[src/rtl/maze_pkg.sv]
// Shared constants and types for the maze display path.
//   - Default cell geometry and visible screen size.
//   - Foreground (player) and background (erase) colours.
//   - State encoding for the cell_plotter FSM.
//   - cnt_width(): counter width needed to count 0..n-1, at least 1 bit.
package maze_pkg;

  localparam int DEF_CELL_W   = 4;
  localparam int DEF_CELL_H   = 4;
  localparam int DEF_SCREEN_W = 160;
  localparam int DEF_SCREEN_H = 120;
  localparam int DEF_COLOR_W  = 3;

  localparam logic [DEF_COLOR_W-1:0] MAZE_FG = 3'b010;
  localparam logic [DEF_COLOR_W-1:0] MAZE_BG = 3'b000;

  typedef enum logic [1:0] {
    ST_IDLE = 2'd0,
    ST_DRAW = 2'd1,
    ST_DONE = 2'd2
  } plot_state_t;

  function automatic int cnt_width(input int n);
    return (n > 1) ? $clog2(n) : 1;
  endfunction

endpackage

[src/rtl/cell_scan_counter.sv]
// Two-dimensional raster counter for one maze cell.
//   clk, reset : clock, synchronous active-high reset
//   clear      : force col/row back to 0 (held while the plotter is idle)
//   en         : advance one pixel; col is the inner counter, row the outer
//   col, row   : current pixel offset inside the cell
//   last       : current pixel is the bottom-right one of the cell
module cell_scan_counter
  import maze_pkg::*;
#(
  parameter int CELL_W = DEF_CELL_W,
  parameter int CELL_H = DEF_CELL_H,
  parameter int CW     = cnt_width(CELL_W),
  parameter int RW     = cnt_width(CELL_H)
) (
  input  logic          clk,
  input  logic          reset,
  input  logic          clear,
  input  logic          en,
  output logic [CW-1:0] col,
  output logic [RW-1:0] row,
  output logic          last
);

  localparam logic [CW-1:0] LAST_COL = CW'(CELL_W - 1);
  localparam logic [RW-1:0] LAST_ROW = RW'(CELL_H - 1);

  logic col_wrap;
  assign col_wrap = (col == LAST_COL);
  assign last     = col_wrap && (row == LAST_ROW);

  // NOTE: state registers use non-blocking assignments so every register
  // samples the pre-edge values regardless of statement order.
  always_ff @(posedge clk) begin
    if (reset || clear) begin
      col <= '0;
      row <= '0;
    end else if (en) begin
      if (col_wrap) begin
        col <= '0;
        row <= (row == LAST_ROW) ? '0 : row + RW'(1);
      end else begin
        col <= col + CW'(1);
      end
    end
  end

endmodule

[src/rtl/cell_plotter.sv]
// Rasterises one maze cell into the VGA adapter's pixel-write port, one pixel
// per clock, on a single-cycle plot request from the game controller.
//   clk, reset     : clock, synchronous active-high reset
//   plot           : draw request, taken only while ready=1
//   s_color        : 0 = background (erase), 1 = player; latched with plot
//   cell_x, cell_y : cell column/row, latched with plot
//   ready          : combinational, high only in IDLE
//   busy           : registered, high in DRAW and DONE
//   done           : registered one-cycle pulse after the last pixel
//   vga_x, vga_y, vga_colour, vga_plot : registered pixel-write port
// Build option: define CELL_PLOTTER_CLIP_EN to suppress vga_plot for pixels
// outside SCREEN_W x SCREEN_H (scan timing is unchanged).
module cell_plotter
  import maze_pkg::*;
#(
  parameter int CELL_W   = DEF_CELL_W,
  parameter int CELL_H   = DEF_CELL_H,
  parameter int GX_W     = 5,
  parameter int GY_W     = 5,
  parameter int X_W      = 8,
  parameter int Y_W      = 7,
  parameter int COLOR_W  = DEF_COLOR_W,
  parameter logic [COLOR_W-1:0] FG_COLOR = COLOR_W'(MAZE_FG),
  parameter logic [COLOR_W-1:0] BG_COLOR = COLOR_W'(MAZE_BG),
  parameter int SCREEN_W = DEF_SCREEN_W,
  parameter int SCREEN_H = DEF_SCREEN_H
) (
  input  logic               clk,
  input  logic               reset,
  input  logic               plot,
  input  logic               s_color,
  input  logic [GX_W-1:0]    cell_x,
  input  logic [GY_W-1:0]    cell_y,
  output logic               ready,
  output logic               busy,
  output logic               done,
  output logic [X_W-1:0]     vga_x,
  output logic [Y_W-1:0]     vga_y,
  output logic [COLOR_W-1:0] vga_colour,
  output logic               vga_plot
);

  localparam int CW = cnt_width(CELL_W);
  localparam int RW = cnt_width(CELL_H);

  plot_state_t        state;
  logic [X_W-1:0]     base_x;
  logic [Y_W-1:0]     base_y;
  logic [COLOR_W-1:0] colour_q;
  logic               last_sent;   // final pixel has been issued
  logic [CW-1:0]      col;
  logic [RW-1:0]      row;
  logic               scan_last;
  logic [X_W-1:0]     px;
  logic [Y_W-1:0]     py;
  logic               in_screen;

  // NOTE: ready is decoded straight from the state register so the
  // controller sees it in the same cycle; it adds no extra latency.
  assign ready = (state == ST_IDLE);

  cell_scan_counter #(
    .CELL_W (CELL_W),
    .CELL_H (CELL_H),
    .CW     (CW),
    .RW     (RW)
  ) u_scan (
    .clk   (clk),
    .reset (reset),
    .clear (state == ST_IDLE),
    .en    ((state == ST_DRAW) && !last_sent),
    .col   (col),
    .row   (row),
    .last  (scan_last)
  );

  // Coordinates wrap modulo 2^X_W / 2^Y_W by construction.
  assign px = base_x + X_W'(col);
  assign py = base_y + Y_W'(row);

`ifdef CELL_PLOTTER_CLIP_EN
  assign in_screen = (32'(px) < SCREEN_W) && (32'(py) < SCREEN_H);
`else
  assign in_screen = 1'b1;
`endif

  always_ff @(posedge clk) begin
    if (reset) begin
      state      <= ST_IDLE;
      busy       <= 1'b0;
      done       <= 1'b0;
      vga_plot   <= 1'b0;
      vga_x      <= '0;
      vga_y      <= '0;
      vga_colour <= '0;
      base_x     <= '0;
      base_y     <= '0;
      colour_q   <= '0;
      last_sent  <= 1'b0;
    end else begin
      case (state)
        ST_IDLE: begin
          done     <= 1'b0;
          vga_plot <= 1'b0;
          if (plot) begin
            base_x    <= X_W'(32'(cell_x) * 32'(CELL_W));
            base_y    <= Y_W'(32'(cell_y) * 32'(CELL_H));
            colour_q  <= s_color ? FG_COLOR : BG_COLOR;
            last_sent <= 1'b0;
            busy      <= 1'b1;
            state     <= ST_DRAW;
          end
        end
        ST_DRAW: begin
          if (last_sent) begin
            vga_plot <= 1'b0;
            done     <= 1'b1;
            state    <= ST_DONE;
          end else begin
            vga_x      <= px;
            vga_y      <= py;
            vga_colour <= colour_q;
            vga_plot   <= in_screen;
            last_sent  <= scan_last;
          end
        end
        ST_DONE: begin
          done  <= 1'b0;
          busy  <= 1'b0;
          state <= ST_IDLE;
        end
        default: begin
          busy     <= 1'b0;
          done     <= 1'b0;
          vga_plot <= 1'b0;
          state    <= ST_IDLE;
        end
      endcase
    end
  end

endmodule

[config.mk]
export PLATFORM = ihp-sg13g2
export DESIGN_NAME = cell_plotter
export DESIGN_NICKNAME = d
export VERILOG_FILES = /design/src/rtl/maze_pkg.sv /design/src/rtl/cell_scan_counter.sv /design/src/rtl/cell_plotter.sv
export SDC_FILE = /design/constraint.sdc
export NUM_CORES = 1
export LEC_CHECK = 0
export BUFFER_PORTS_ARGS = -buffer_cell sg13g2_buf_2
export CAP_MARGIN = 10
export CORE_UTILIZATION = 25
export CTS_BUF_LIST = sg13g2_buf_8
export DETAILED_ROUTE_END_ITERATION = 7
export GPL_TIMING_DRIVEN = 0
export PLACE_DENSITY = 0.45
export SLEW_MARGIN = 20
export SYNTH_ARGS = -nofsm -noshare
export SYNTH_HDL_FRONTEND = slang
export SYNTH_SLANG_ARGS = --single-unit
[constraint.sdc]
create_clock -name clk -period 2.07 [get_ports clk]
set_input_delay 0.3105 -clock clk [delete_from_list [all_inputs] [get_ports clk]]
set_output_delay 0.3105 -clock clk [all_outputs]
set_load 0.02 [all_outputs]
==> results.rst, run 1 <==
.. list-table::
   :header-rows: 1

   * - Metric
     - Value
   * - Outcome
     - finished, final reports clean
   * - Count of unique library cells instantiated by Yosys
     - 26
   * - Metal3 WL
     - just over 3000 um
   * - Post-detailed-route count of antenna-violating nets
     - 0
   * - Worst-Skew Late Latency
     - 0.17 ns
   * - Metal4 routed WL
     - slightly above 70 um
   * - Critical Path Sink
     - ready
   * - Synth cell count leaders
     - 36 x sg13g2_dfrbpq_1, 30 x sg13g2_a21oi_1, 27 x sg13g2_o21ai_1
   * - Final #Nets
     - 282
   * - Initial antenna violation count
     - 0
   * - IR Drop Worst-Case VDD
     - between 0.002 and 0.0025 V
   * - Number of clock buffers inserted by TritonCTS
     - 9
   * - Post-synthesis sequential area ratio
     - about 58%
   * - Top achievable clock speed
     - 0.757 GHz
   * - Number of hold violations in the final report
     - 0
   * - Antenna diodes
     - 0
   * - Crit Path Max Fanout
     - 8
   * - Final design instance area without fill
     - just under 4000 um2
   * - Setup repair after global routing missed its margin
     - no
   * - Post-cts hold buffer count
     - 0
   * - Most area-consuming cells after synthesis
     - sg13g2_dfrbpq_1 58%, sg13g2_a21oi_1 8.9%, sg13g2_o21ai_1 8.0%
   * - Maximum level of the CTS H-tree
     - 3
   * - Detail-routed via count per cell
     - 5.26
   * - Total negative setup slack
     - 0 ns
   * - First-iteration detailed-routing DRC count
     - 56
   * - Hold WC Path Type
     - reg -> reg
   * - Quantity of I/O buffers inserted on ports
     - 32
   * - Cell type contributing the most total cell area after synthesis
     - sg13g2_dfrbpq_1
   * - Pins Over Slew Limit
     - 0
   * - Routed via count
     - 1,421
   * - Portion of synthesized cell area occupied by the leading cell type
     - 57.5%
   * - Ratio of final minimum period to clock period
     - between 60% and 70%
   * - # fillers
     - around 800
   * - Maximum number of pins on one net before global-route repair
     - 9
   * - Instance count after placement with tap cells included
     - 257
   * - Most frequently used cell type in the post-synthesis netlist
     - sg13g2_dfrbpq_1
   * - Number of max-cap violations
     - 0
   * - FF+latch count, synth
     - 36
   * - Cell Count, Final, Fillers Out
     - between 200 and 300
   * - CTS tree
     - done
   * - Worst Tran Pin Value
     - 0.219 ns
   * - Slew Limit Headroom
     - roughly nine tenths
   * - Crit. path cell count
     - 6
   * - Pwr per Cell Area
     - around 400 nW/um2
   * - WP buf/inv
     - 5
   * - Launching element type of the critical path
     - flop
   * - Die Y-Extent
     - between 100 and 150 um
   * - Number of placed I/O pins
     - 36
   * - Drt drc
     - 0
   * - CTS clk-pin slew, worst paths
     - around 0.03 ns
   * - First-pass GRT wire length
     - ~10,000 um
   * - Reg-to-reg critical path startpoint
     - state[0]$_SDFFE_PP0P_
   * - Pre-Repair DR Iteration Count
     - 4
   * - Yosys warns
     - 1
   * - Category of the worst setup path capture point
     - primary output
   * - Synthesized area divided by synthesized cell count
     - around 18 um2
   * - DIE AREA
     - 21,200 um2
   * - Global-route usage over all layers
     - under 10%
   * - Crit path from
     - state[1]$_SDFFE_PP0P_
   * - Sequential cell area
     - approximately 1800 um2
   * - Weighted congestion reported at the end of routability-driven placement
     - roughly 0.50
   * - Terminus of the critical flop-to-flop path
     - vga_x[4]$_SDFFE_PP0P_
   * - Setup slack of the most critical reg-to-reg path
     - 0.96 ns
   * - Setup Crit Path Kind
     - reg -> out
   * - Clock root buffer master
     - sg13g2_buf_8
   * - Max Clock Skew
     - ~0.0043 ns
   * - Buffers from clock root to sink, at most
     - 2
   * - Rows
     - 28
   * - Crit-path cells
     - or2_1 -> buf_2 -> inv_2 -> buf_8 -> buf_1 -> buf_2
   * - Post-Syn Instances
     - approximately 170
   * - Critical path's largest stage delay
     - 0.21 ns
   * - Post-Place Worst Slack
     - around 0.86 ns
   * - Total Routed Length
     - 6480 um
   * - Most numerous cell on the critical path
     - sg13g2_buf_2
   * - Final setup violation count
     - 0
   * - Ys flop type
     - sg13g2_dfrbpq_1
   * - Via count of the first global-routing pass
     - around 1,600
   * - CP delay by family, top
     - buffers and inverters
   * - # Taps
     - 0
   * - Die X
     - 146 um
   * - Sum of routed wire segments on Metal2
     - between 3000 and 4000 um
   * - Number of gates given a new drive strength after cts
     - 0
   * - Detailed-placement wirelength estimate
     - between 5000 and 6000 um
   * - Starting Density
     - approximately a quarter
   * - Placeable core area
     - between 10,000 and 15,000 um2
   * - Worst-case setup margin in the final layout
     - 0.749 ns
   * - Master of the slowest instance on the critical path
     - sg13g2_dfrbpq_1
   * - Area after detailed placement
     - ~3700 um2
   * - Footprint of the multi-input gates
     - between 1000 and 1500 um2
   * - Final Critical Period
     - 1.32 ns
   * - Total leakage power
     - between 400 and 500 nW
   * - Summed instance area of the synthesized netlist
     - between 3000 and 4000 um2
   * - Post-detailed-route wirelength per cell
     - between 20 and 25 um
   * - Number of clock sinks
     - 36
   * - Leftover overflow at the end of global routing
     - 0
   * - Reg2Reg Depth
     - 5
   * - Area growth from synthesis to layout
     - 29.6%
   * - Share of post-route cells with drive strength above 1
     - approximately 20%
   * - Worst EP required
     - 1.76 ns
   * - Number of max-fanout violations in the final report
     - 0
   * - Number of setup buffers added after CTS
     - 0
   * - Critical Path AT
     - slightly above 1 ns
==> power breakdown <==
group / total, mW / switching, mW / internal (mW)
clock: 0.523 / 0.198 / 0.324
combinational: 0.114 / 0.0690 / 0.0445
sequential: 0.978 / 0.00776 / 0.971
total: 1.62 / 0.275 / 1.34
==> metal layers <==
metal	global-route usage, %	up-vias	part of all wire (%)
Metal5	0	-	0
Metal4	0	0	1.1
Metal3	8.05	18	48
Metal2	9.81	604	51
Metal1	-	799	-
==> sequential cells by signal, indices dropped and copies added, names as in the netlist <==
| register | cells |
|---|---|
| last_sent | 1 |
| base_x | 5 |
| u_scan.col | 2 |
| vga_plot | 1 |
| vga_colour | 1 |
| done | 1 |
| u_scan.row | 2 |
| vga_y | 7 |
| vga_x | 7 |
| state | 2 |
| base_y | 5 |
| busy | 1 |
| colour_q | 1 |
==> stage by stage <==
step / utilization, % / hold slack, ns / power [mW]
after global placement: 31.0 / 0.290 / 1.09
after detailed placement: 32.0 / 0.295 / 1.10
after CTS: 34.0 / 0.301 / 1.63
after floorplan: - / 0.285 / 1.06
after global routing: 34.0 / 0.305 / 1.67
final: 34.0 / 0.299 / 1.62
==> cell type report <==
type                            instances  share of cell area [%]
Buffer                                 19                    5.20
Clock buffer                            9                    5.34
Clock inverter                          4                   0.548
Inverter                                6                   0.913
Multi-Input combinational cell        109                    26.3
Sequential cell                        36                    44.4
Tie cell                               39                    7.12
Timing Repair Buffer                   48                    10.2
==> worst register-to-register path, delay by kind of cell (launching register included) <==
kind,cells,stage delay [ns]
AO/OA/AOI/OAI,1,0.08
AND/OR/NAND/NOR,2,0.37
flip-flops,1,0.21
buffers and inverters,2,0.31
==> worst min path at each step <==
| stage | startpoint | to | slack, ns | depth (start not counted) |
|---|---|---|---|---|
| after global routing | s_color | colour_q[1]$_SDFFE_PP0P_ | 0.31 | 3 |
| after floorplan | colour_q[1]$_SDFFE_PP0P_ | vga_colour[1]$_SDFFE_PP0P_ | 0.28 | 2 |
| after global placement | done$_SDFFE_PP0P_ | done$_SDFFE_PP0P_ | 0.29 | 2 |
| after detailed placement | done$_SDFFE_PP0P_ | done$_SDFFE_PP0P_ | 0.30 | 2 |
| final | done$_SDFFE_PP0P_ | done$_SDFFE_PP0P_ | 0.30 | 2 |
| after CTS | s_color | colour_q[1]$_SDFFE_PP0P_ | 0.30 | 3 |
==> cells in the final DEF, fill, tap and decap left out, types with 2 or more instances in the layout <==
cell	instances
sg13g2_buf_1	27
sg13g2_buf_8	12
sg13g2_dfrbpq_1	36
sg13g2_nand3_1	26
sg13g2_nor3_1	8
sg13g2_buf_2	35
sg13g2_mux2_1	3
sg13g2_a21oi_1	30
sg13g2_nand2b_1	2
sg13g2_inv_2	2
sg13g2_tiehi	36
sg13g2_inv_1	8
sg13g2_nand2_1	3
sg13g2_buf_4	2
sg13g2_tielo	3
sg13g2_o21ai_1	27
==> logic make-up after synthesis <==
family / share of synthesized area (%)
buf+inv: 7.93
other cells: 0.473
simple gates: 15.0
flops: 57.5
compound gates: 17.3
mux: 1.78
Note: power is estimated with default switching activity, not from simulation.
==> run 2, diff against run 1 <==
Settings changed: ABC_AREA set to 1, PLACE_DENSITY 0.45 to 0.46.
Clock period 2.07 ns to 1.3 ns, I/O delays scaled along.
==> run 2 against run 1 <==
Sequential share of layout area up 3.3 points. Power up 68%. Highest routed layer unchanged. Non-clock buffer count decreased by 16. Clock-buffer cell count unchanged. Critical path depth is the same. Worst setup slack worse by 0.61 ns. Largest power group unchanged.
==> results.rst, run 2 <==
.. list-table::
   :header-rows: 1

   * - Metric
     - Value
   * - Cell depth of the worst min-delay path
     - 3
   * - Setup repair after global routing missed its margin
     - no
   * - Worst-Skew Late Latency
     - ~0.17 ns
   * - Via count of the first global-routing pass
     - approximately 1,300
   * - Post-cts hold buffer count
     - 0
   * - Critical path's largest stage delay
     - around 0.21 ns
   * - Detailed-placement wirelength estimate
     - 4180 um
   * - Number of clock sinks
     - 36
   * - Pins Over Slew Limit
     - 0
   * - FF+latch count, synth
     - 36
   * - Synth cell count leaders
     - 36 x sg13g2_dfrbpq_1, 34 x sg13g2_nor2_1, 20 x sg13g2_a21oi_1, 20 x sg13g2_inv_1
   * - Final #Nets
     - between 200 and 300
   * - Pre-Repair DR Iteration Count
     - 4
   * - Initial antenna violation count
     - 0
   * - Metal3 WL
     - ~2500 um
   * - Number of setup buffers added after CTS
     - 0
   * - Detail-routed via count per cell
     - 4.51
   * - Launching element type of the critical path
     - flop
   * - DIE AREA
     - roughly 20,000 um2
   * - Post-detailed-route count of antenna-violating nets
     - 0
   * - Cell type contributing the most total cell area after synthesis
     - sg13g2_dfrbpq_1
   * - Sum of routed wire segments on Metal2
     - ~2900 um
   * - Quantity of I/O buffers inserted on ports
     - 32
   * - CTS tree
     - done
   * - Crit. path cell count
     - 6
   * - Post-detailed-route wirelength per cell
     - 20.7 um
   * - CP delay by family, top
     - simple AND/OR/NAND/NOR gates
   * - Number of max-fanout violations in the final report
     - 0
   * - Metal4 routed WL
     - ~13 um
   * - Crit-path cells
     - nor2_1 -> nand2_1 -> buf_2 -> buf_1 -> o21ai_1 -> a21oi_1
   * - Weighted congestion reported at the end of routability-driven placement
     - ~0.48
   * - Summed instance area of the synthesized netlist
     - 2820 um2
   * - Setup Crit Path Kind
     - reg -> reg
   * - CTS clk-pin slew, worst paths
     - around 0.030 ns
   * - # Taps
     - 0
   * - Final setup violation count
     - 0
   * - Worst EP required
     - 1.35 ns
   * - Number of clock buffers inserted by TritonCTS
     - 9
   * - Hold WC Path Type
     - in -> reg
   * - Rows
     - 27
   * - # fillers
     - 757
   * - Most frequently used cell type in the post-synthesis netlist
     - sg13g2_dfrbpq_1
   * - Uppermost signal routing layer after detailed routing
     - Metal4
   * - IR Drop Worst-Case VDD
     - roughly 0.0041 V
   * - Area after detailed placement
     - between 3000 and 4000 um2
   * - Number of max-cap violations
     - 0
   * - Drt drc
     - 0
   * - Post-synthesis sequential area ratio
     - between 60% and 70%
   * - Worst Hold Slack
     - 0.230 ns
   * - Routed via count
     - approximately 1,200
   * - Starting Density
     - a little over a quarter
   * - Total leakage power
     - ~450 nW
   * - Worst Tran Pin Value
     - 0.197 ns
   * - Synthesized area divided by synthesized cell count
     - around 17 um2
   * - Sequential cell area
     - roughly 1800 um2
   * - Ys flop type
     - sg13g2_dfrbpq_1
   * - First-iteration detailed-routing DRC count
     - 30
   * - Maximum number of pins on one net before global-route repair
     - 9
   * - Max Clock Skew
     - between 0.001 and 0.0015 ns
   * - Crit Path Max Fanout
     - 8
   * - Category of the worst setup path capture point
     - flop
   * - Most area-consuming cells after synthesis
     - sg13g2_dfrbpq_1 63%, sg13g2_nor2_1 8.8%, sg13g2_a21oi_1 6.4%
   * - Post-Syn Instances
     - roughly 170
   * - Worst-case setup margin in the final layout
     - 0.141 ns
   * - Yosys warns
     - 1
   * - Buffers from clock root to sink, at most
     - 2
   * - Simple-gate portion of the synthesized area
     - between 10% and 20%
   * - Maximum level of the CTS H-tree
     - 3
   * - Total Routed Length
     - approximately 5400 um
   * - Most used cells in the layout excluding fill and tap cells
     - 36 x sg13g2_dfrbpq_1, 36 x sg13g2_tiehi, 35 x sg13g2_buf_2
   * - Die Y-Extent
     - ~140 um
   * - Area growth from synthesis to layout
     - 31.1%
   * - Outcome
     - finished, final reports clean
   * - First-pass GRT wire length
     - about 8400 um
   * - Leftover overflow at the end of global routing
     - 0
   * - Master of the slowest instance on the critical path
     - sg13g2_dfrbpq_1
   * - Reg2Reg Depth
     - 6
   * - WP buf/inv
     - 2
   * - Main combinational cell family by area after synthesis
     - simple AND/OR/NAND/NOR gates
   * - Number of hold violations in the final report
     - 0
   * - Fraction of the mapped netlist area in compound gates
     - approximately a tenth
   * - Antenna diodes
     - 0
   * - Slew Limit Headroom
     - between 90% and 100%
   * - Portion of synthesized cell area occupied by the leading cell type
     - a little over three fifths
   * - XOR/XNOR share of the synthesized area
     - 0%
   * - Final design instance area without fill
     - 3700 um2
   * - Number of placed I/O pins
     - 36
   * - Total power consumption of the routed design
     - about 2.7 mW
   * - Placeable core area
     - 10,800 um2
   * - Fraction of synthesized area in multiplexers
     - 0%
   * - Pwr per Cell Area
     - 732 nW/um2
   * - Footprint of the multi-input gates
     - around 820 um2
   * - Critical Path AT
     - roughly 1.2 ns
   * - Top achievable clock speed
     - between 0.8 and 0.9 GHz
   * - Global-route usage over all layers
     - 4.05%
   * - Share of post-route cells with drive strength above 1
     - about a fifth
   * - Post-Place Worst Slack
     - -0.0841 ns
   * - Final Critical Period
     - approximately 1.2 ns
   * - Count of unique library cells instantiated by Yosys
     - 18
   * - Ratio of final minimum period to clock period
     - about nine tenths
   * - Die X
     - 141 um
   * - Clock root buffer master
     - sg13g2_buf_8
   * - Registers with the most flip-flops
     - vga_x x7, vga_y x7
## run 2: changes by cell type after synthesis, sizes merged, moves of 10 or more
cell	delta
nand2	+12
a21oi	-10
o21ai	-16
nor2	+33
nand3	-24
inv	+16
## run 2: layout make-up
type                    count  share of cell area [%]
plain buffers              10                    2.65
clock buffers               9                    5.74
clock inverters             4                   0.589
inverters                  22                    3.43
multi-input cells          99                    22.1
flip-flops and latches     36                    47.7
tie cells                  39                    7.65
repair buffers             41                    10.2
## run 2: layer usage
| layer | track usage [%] | vias to the layer above |
|---|---|---|
| Metal1 | - | 703 |
| Metal2 | 9.93 | 468 |
| Metal3 | 6.64 | 2 |
| Metal4 | 0 | 0 |
| Metal5 | 0 | - |
## run 2: stage by stage
step           instances  setup TNS, ns  util (%)
5_1_grt              260              0      34.3
3_3_place_gp         238              0      31.3
4_1_cts              260              0      34.2
2_1_floorplan        206              0         -
6_report             260              0      34.3
3_5_place_dp         247         -0.567      32.0
## run 2: worst register-to-register path, stage delays in order, from the launching register on
cell and delay (ns):
sg13g2_dfrbpq_1 0.21, sg13g2_nor2_1 0.13, sg13g2_nand2_1 0.20, sg13g2_buf_2 0.15, sg13g2_buf_1 0.17, sg13g2_o21ai_1 0.12
sg13g2_a21oi_1 0.05
## run 2: repair_timing
| item | 4_1_cts | 5_1_grt |
|---|---|---|
| pin swaps | 0 | 1 |
| endpoints found under the setup margin | 8 | 8 |
| resized for setup | 2 | 3 |
## run 2: final timing paths
| path | to | slack [ns] | from |
|---|---|---|---|
| worst max-delay path | base_x[3]$_SDFFE_PP0P_ | 0.14 | state[1]$_SDFFE_PP0P_ |
| worst min-delay path | base_y[4]$_SDFFE_PP0P_ | 0.23 | cell_y[2] |
| worst max register to register | base_x[3]$_SDFFE_PP0P_ | 0.14 | state[1]$_SDFFE_PP0P_ |
| worst min register to register | base_y[6]$_SDFFE_PP0P_ | 0.29 | base_y[6]$_SDFFE_PP0P_ |
## run 2: cells by family (layout without fill, tap and decap cells)
| group | after synthesis | count (layout) |
|---|---|---|
| AND/OR/NAND/NOR | 68 | 68 |
| flip-flops | 36 | 36 |
| buffers and inverters | 32 | 86 |
| AO/OA/AOI/OAI | 31 | 31 |
| other | 2 | 39 |
## run 2: power by group
group	internal, mW	total, mW	switching [mW]
Combinational	0.0985	0.253	0.154
Sequential	1.60	1.63	0.0251
Clock	0.516	0.825	0.308
Total	2.22	2.71	0.488
==> run 3, diff against run 2 <==
Settings changed: CORE_UTILIZATION 25 to 45, PLACE_DENSITY 0.46 to 0.77.
==> run 3 against run 2 <==
Cell count up 0.77%. Largest power group unchanged. Clock-buffer cell count unchanged. Largest cell class unchanged. Global-route usage up 1.9 points. Critical endpoint is now vga_y[0]$_SDFFE_PP0P_. Critical path type unchanged.
==> results.rst, run 3 (synthesized netlist as in run 2, its figures left out) <==
.. list-table::
   :header-rows: 1

   * - Metric
     - Value
   * - Area growth from synthesis to layout
     - 31.7%
   * - Reg2Reg Depth
     - 9
   * - First-iteration detailed-routing DRC count
     - 55
   * - Rows
     - 20
   * - Pins Over Slew Limit
     - 0
   * - Registers with the most flip-flops
     - vga_x x7, vga_y x7
   * - Critical Path Sink
     - vga_y[0]$_SDFFE_PP0P_
   * - CTS clk-pin slew, worst paths
     - 0.03 ns
   * - Placeable core area
     - 5950 um2
   * - Number of clock sinks
     - 36
   * - Outcome
     - finished, final reports clean
   * - Pre-Repair DR Iteration Count
     - 4
   * - DIE AREA
     - 13,000 um2
   * - Number of hold violations in the final report
     - 0
   * - Hold WC Path Type
     - in -> reg
   * - Slew Limit Headroom
     - 92.5%
   * - Terminus of the critical flop-to-flop path
     - vga_y[0]$_SDFFE_PP0P_
   * - Die Y-Extent
     - about 110 um
   * - Combinational share of power
     - 9.5%
   * - Part of the total power dissipated in the clock network
     - 30.1%
   * - Detailed-placement wirelength estimate
     - around 4000 um
   * - Design internal power
     - approximately 2.2 mW
   * - Routed via count
     - ~1,300
   * - Setup repair after global routing missed its margin
     - no
   * - Global-route usage over all layers
     - 5.95%
   * - Quantity of I/O buffers inserted on ports
     - 32
   * - Number of max-cap violations
     - 0
   * - Post-detailed-route count of antenna-violating nets
     - 0
   * - Maximum level of the CTS H-tree
     - 3
   * - Final Critical Period
     - about 1.2 ns
   * - Worst Tran Pin Value
     - roughly 0.19 ns
   * - Category of the worst setup path capture point
     - flop
   * - Share of post-route cells with drive strength above 1
     - a little under a fifth
   * - Leftover overflow at the end of global routing
     - 0
   * - Worst Hold Slack
     - between 0.2 and 0.25 ns
   * - Footprint of the multi-input gates
     - 820 um2
   * - Maximum number of pins on one net before global-route repair
     - 9
   * - Number of max-fanout violations in the final report
     - 0
   * - Setup Crit Path Kind
     - reg -> reg
   * - Post-detailed-route wirelength per cell
     - 19.8 um
   * - Detail-routed via count per cell
     - slightly below 5
   * - First-pass GRT wire length
     - just over 8000 um
   * - Net switching share of the total power
     - about 18%
   * - Final core occ
     - about 62%
   * - Initial antenna violation count
     - 0
   * - IR Drop Worst-Case VDD
     - 0.00777 V
   * - Switching power total
     - roughly 480 uW
   * - Pwr per Cell Area
     - roughly 730 nW/um2
   * - Part of the total power dissipated in sequential elements
     - between 60% and 70%
   * - Worst-Skew Late Latency
     - between 0.15 and 0.2 ns
   * - CTS tree
     - done
   * - Buffers from clock root to sink, at most
     - 2
   * - Setup slack of the most critical reg-to-reg path
     - 0.12 ns
   * - Via count of the first global-routing pass
     - around 1,300
   * - Top achievable clock speed
     - 0.848 GHz
   * - Reg-to-reg critical path startpoint
     - state[0]$_SDFFE_PP0P_
   * - Weighted congestion reported at the end of routability-driven placement
     - between 0.4 and 0.5
   * - Launching element type of the critical path
     - flop
   * - Instance count after placement with tap cells included
     - 247
   * - Final #Nets
     - 274
   * - Worst EP required
     - roughly 1.3 ns
   * - Die X
     - approximately 110 um
   * - Crit Path Max Fanout
     - 8
   * - Clock root buffer master
     - sg13g2_buf_8
   * - Number of placed I/O pins
     - 36
   * - Final setup violation count
     - 0
   * - Drt drc
     - 0
   * - Sequential cell area
     - 1760 um2
   * - Max Clock Skew
     - about 0.0020 ns
   * - Cell Count, Final, Fillers Out
     - around 260
   * - Starting Density
     - between 40 and 50%
   * - # fillers
     - roughly 310
   * - Antenna diodes
     - 0
   * - Crit path from
     - state[0]$_SDFFE_PP0P_
   * - Total Routed Length
     - 5190 um
   * - Critical Path AT
     - about 1.2 ns
   * - # Taps
     - 0
   * - Total leakage power
     - about 160 nW
   * - Most used cells in the layout excluding fill and tap cells
     - 36 x sg13g2_dfrbpq_1, 36 x sg13g2_tiehi, 34 x sg13g2_nor2_1, 34 x sg13g2_buf_2, 24 x sg13g2_inv_1
   * - Ratio of final minimum period to clock period
     - about nine tenths
   * - Number of clock buffers inserted by TritonCTS
     - 9
==> run 3: cell count changes in the layout (fill, tap and decap cells not counted) <==
| cell | change |
|---|---|
| sg13g2_buf_1 | +3 |
| sg13g2_buf_2 | -1 |
| sg13g2_nand2_1 | -1 |
| sg13g2_nand2_2 | +1 |
==> run 3: power groups by stage <==
stage                     Combinational, mW  Sequential [mW]  Clock (mW)
after floorplan                       0.125             1.66           0
after global placement                0.233             1.64           0
after detailed placement              0.249             1.64           0
after CTS                             0.251             1.63       0.826
after global routing                  0.290             1.64       0.869
final                                 0.257             1.63       0.810
==> run 3: repair_timing <==
item / 4_1_cts / 5_1_grt
endpoints found under the hold margin: 0 / 0
setup endpoints to repair: 8 / 8
gates resized for setup: 2 / 3
hold buffers: 0 / 0
setup buffers: 0 / 2
gates cloned: 0 / 0
pin swaps: 0 / 1
==> run 3: worst min path at each step <==
| stage | start | end | slack (ns) | cells past startpoint |
|---|---|---|---|---|
| floorplan | base_y[3]$_SDFFE_PP0P_ | base_y[3]$_SDFFE_PP0P_ | 0.27 | 2 |
| global placement | base_y[2]$_SDFFE_PP0P_ | base_y[2]$_SDFFE_PP0P_ | 0.28 | 2 |
| detailed placement | base_x[3]$_SDFFE_PP0P_ | base_x[3]$_SDFFE_PP0P_ | 0.28 | 2 |
| CTS | cell_x[4] | base_x[6]$_SDFFE_PP0P_ | 0.23 | 3 |
| global route | cell_x[4] | base_x[6]$_SDFFE_PP0P_ | 0.23 | 3 |
| finish | cell_y[2] | base_y[4]$_SDFFE_PP0P_ | 0.23 | 3 |
==> run 3: final cells by class <==
class	instances	share of cell area, %
sequential	36	47.5
multi-input combinational	99	22.1
timing repair buffer	43	10.5
tie	39	7.62
clock buffer	9	5.72
inverter	22	3.42
buffer	10	2.64
clock inverter	4	0.586
==> run 3: through the flow <==
stage | TNS [ns] | power (mW) | worst slack [ns] | instance area, um2
after detailed placement | -0.466 | 1.89 | -0.0738 | 3440
after floorplan | 0 | 1.79 | 0.321 | 3090
after global routing | 0 | 2.79 | 0.0255 | 3710
after global placement | 0 | 1.87 | 0.213 | 3380
after CTS | 0 | 2.71 | 0.0432 | 3680
final | 0 | 2.70 | 0.121 | 3710
==> run 3: layer usage <==
| layer | routed length (um) | vias up | GRT usage (%) |
|---|---|---|---|
| Metal1 | - | 708 | - |
| Metal2 | 2830 | 559 | 14.7 |
| Metal3 | 2190 | 33 | 9.41 |
| Metal4 | 170 | 0 | 0.333 |
| Metal5 | 0 | - | 0 |
==> run 3: worst max-delay path, stage by stage (launching register included) <==
cell and delay (ns):
sg13g2_dfrbpq_1 0.19, sg13g2_inv_2 0.05, sg13g2_nor3_2 0.15, sg13g2_buf_8 0.13
sg13g2_inv_4 0.03, sg13g2_buf_2 0.11, sg13g2_buf_4 0.10, sg13g2_buf_1 0.14
sg13g2_nor2_1 0.09, sg13g2_nor3_1 0.05
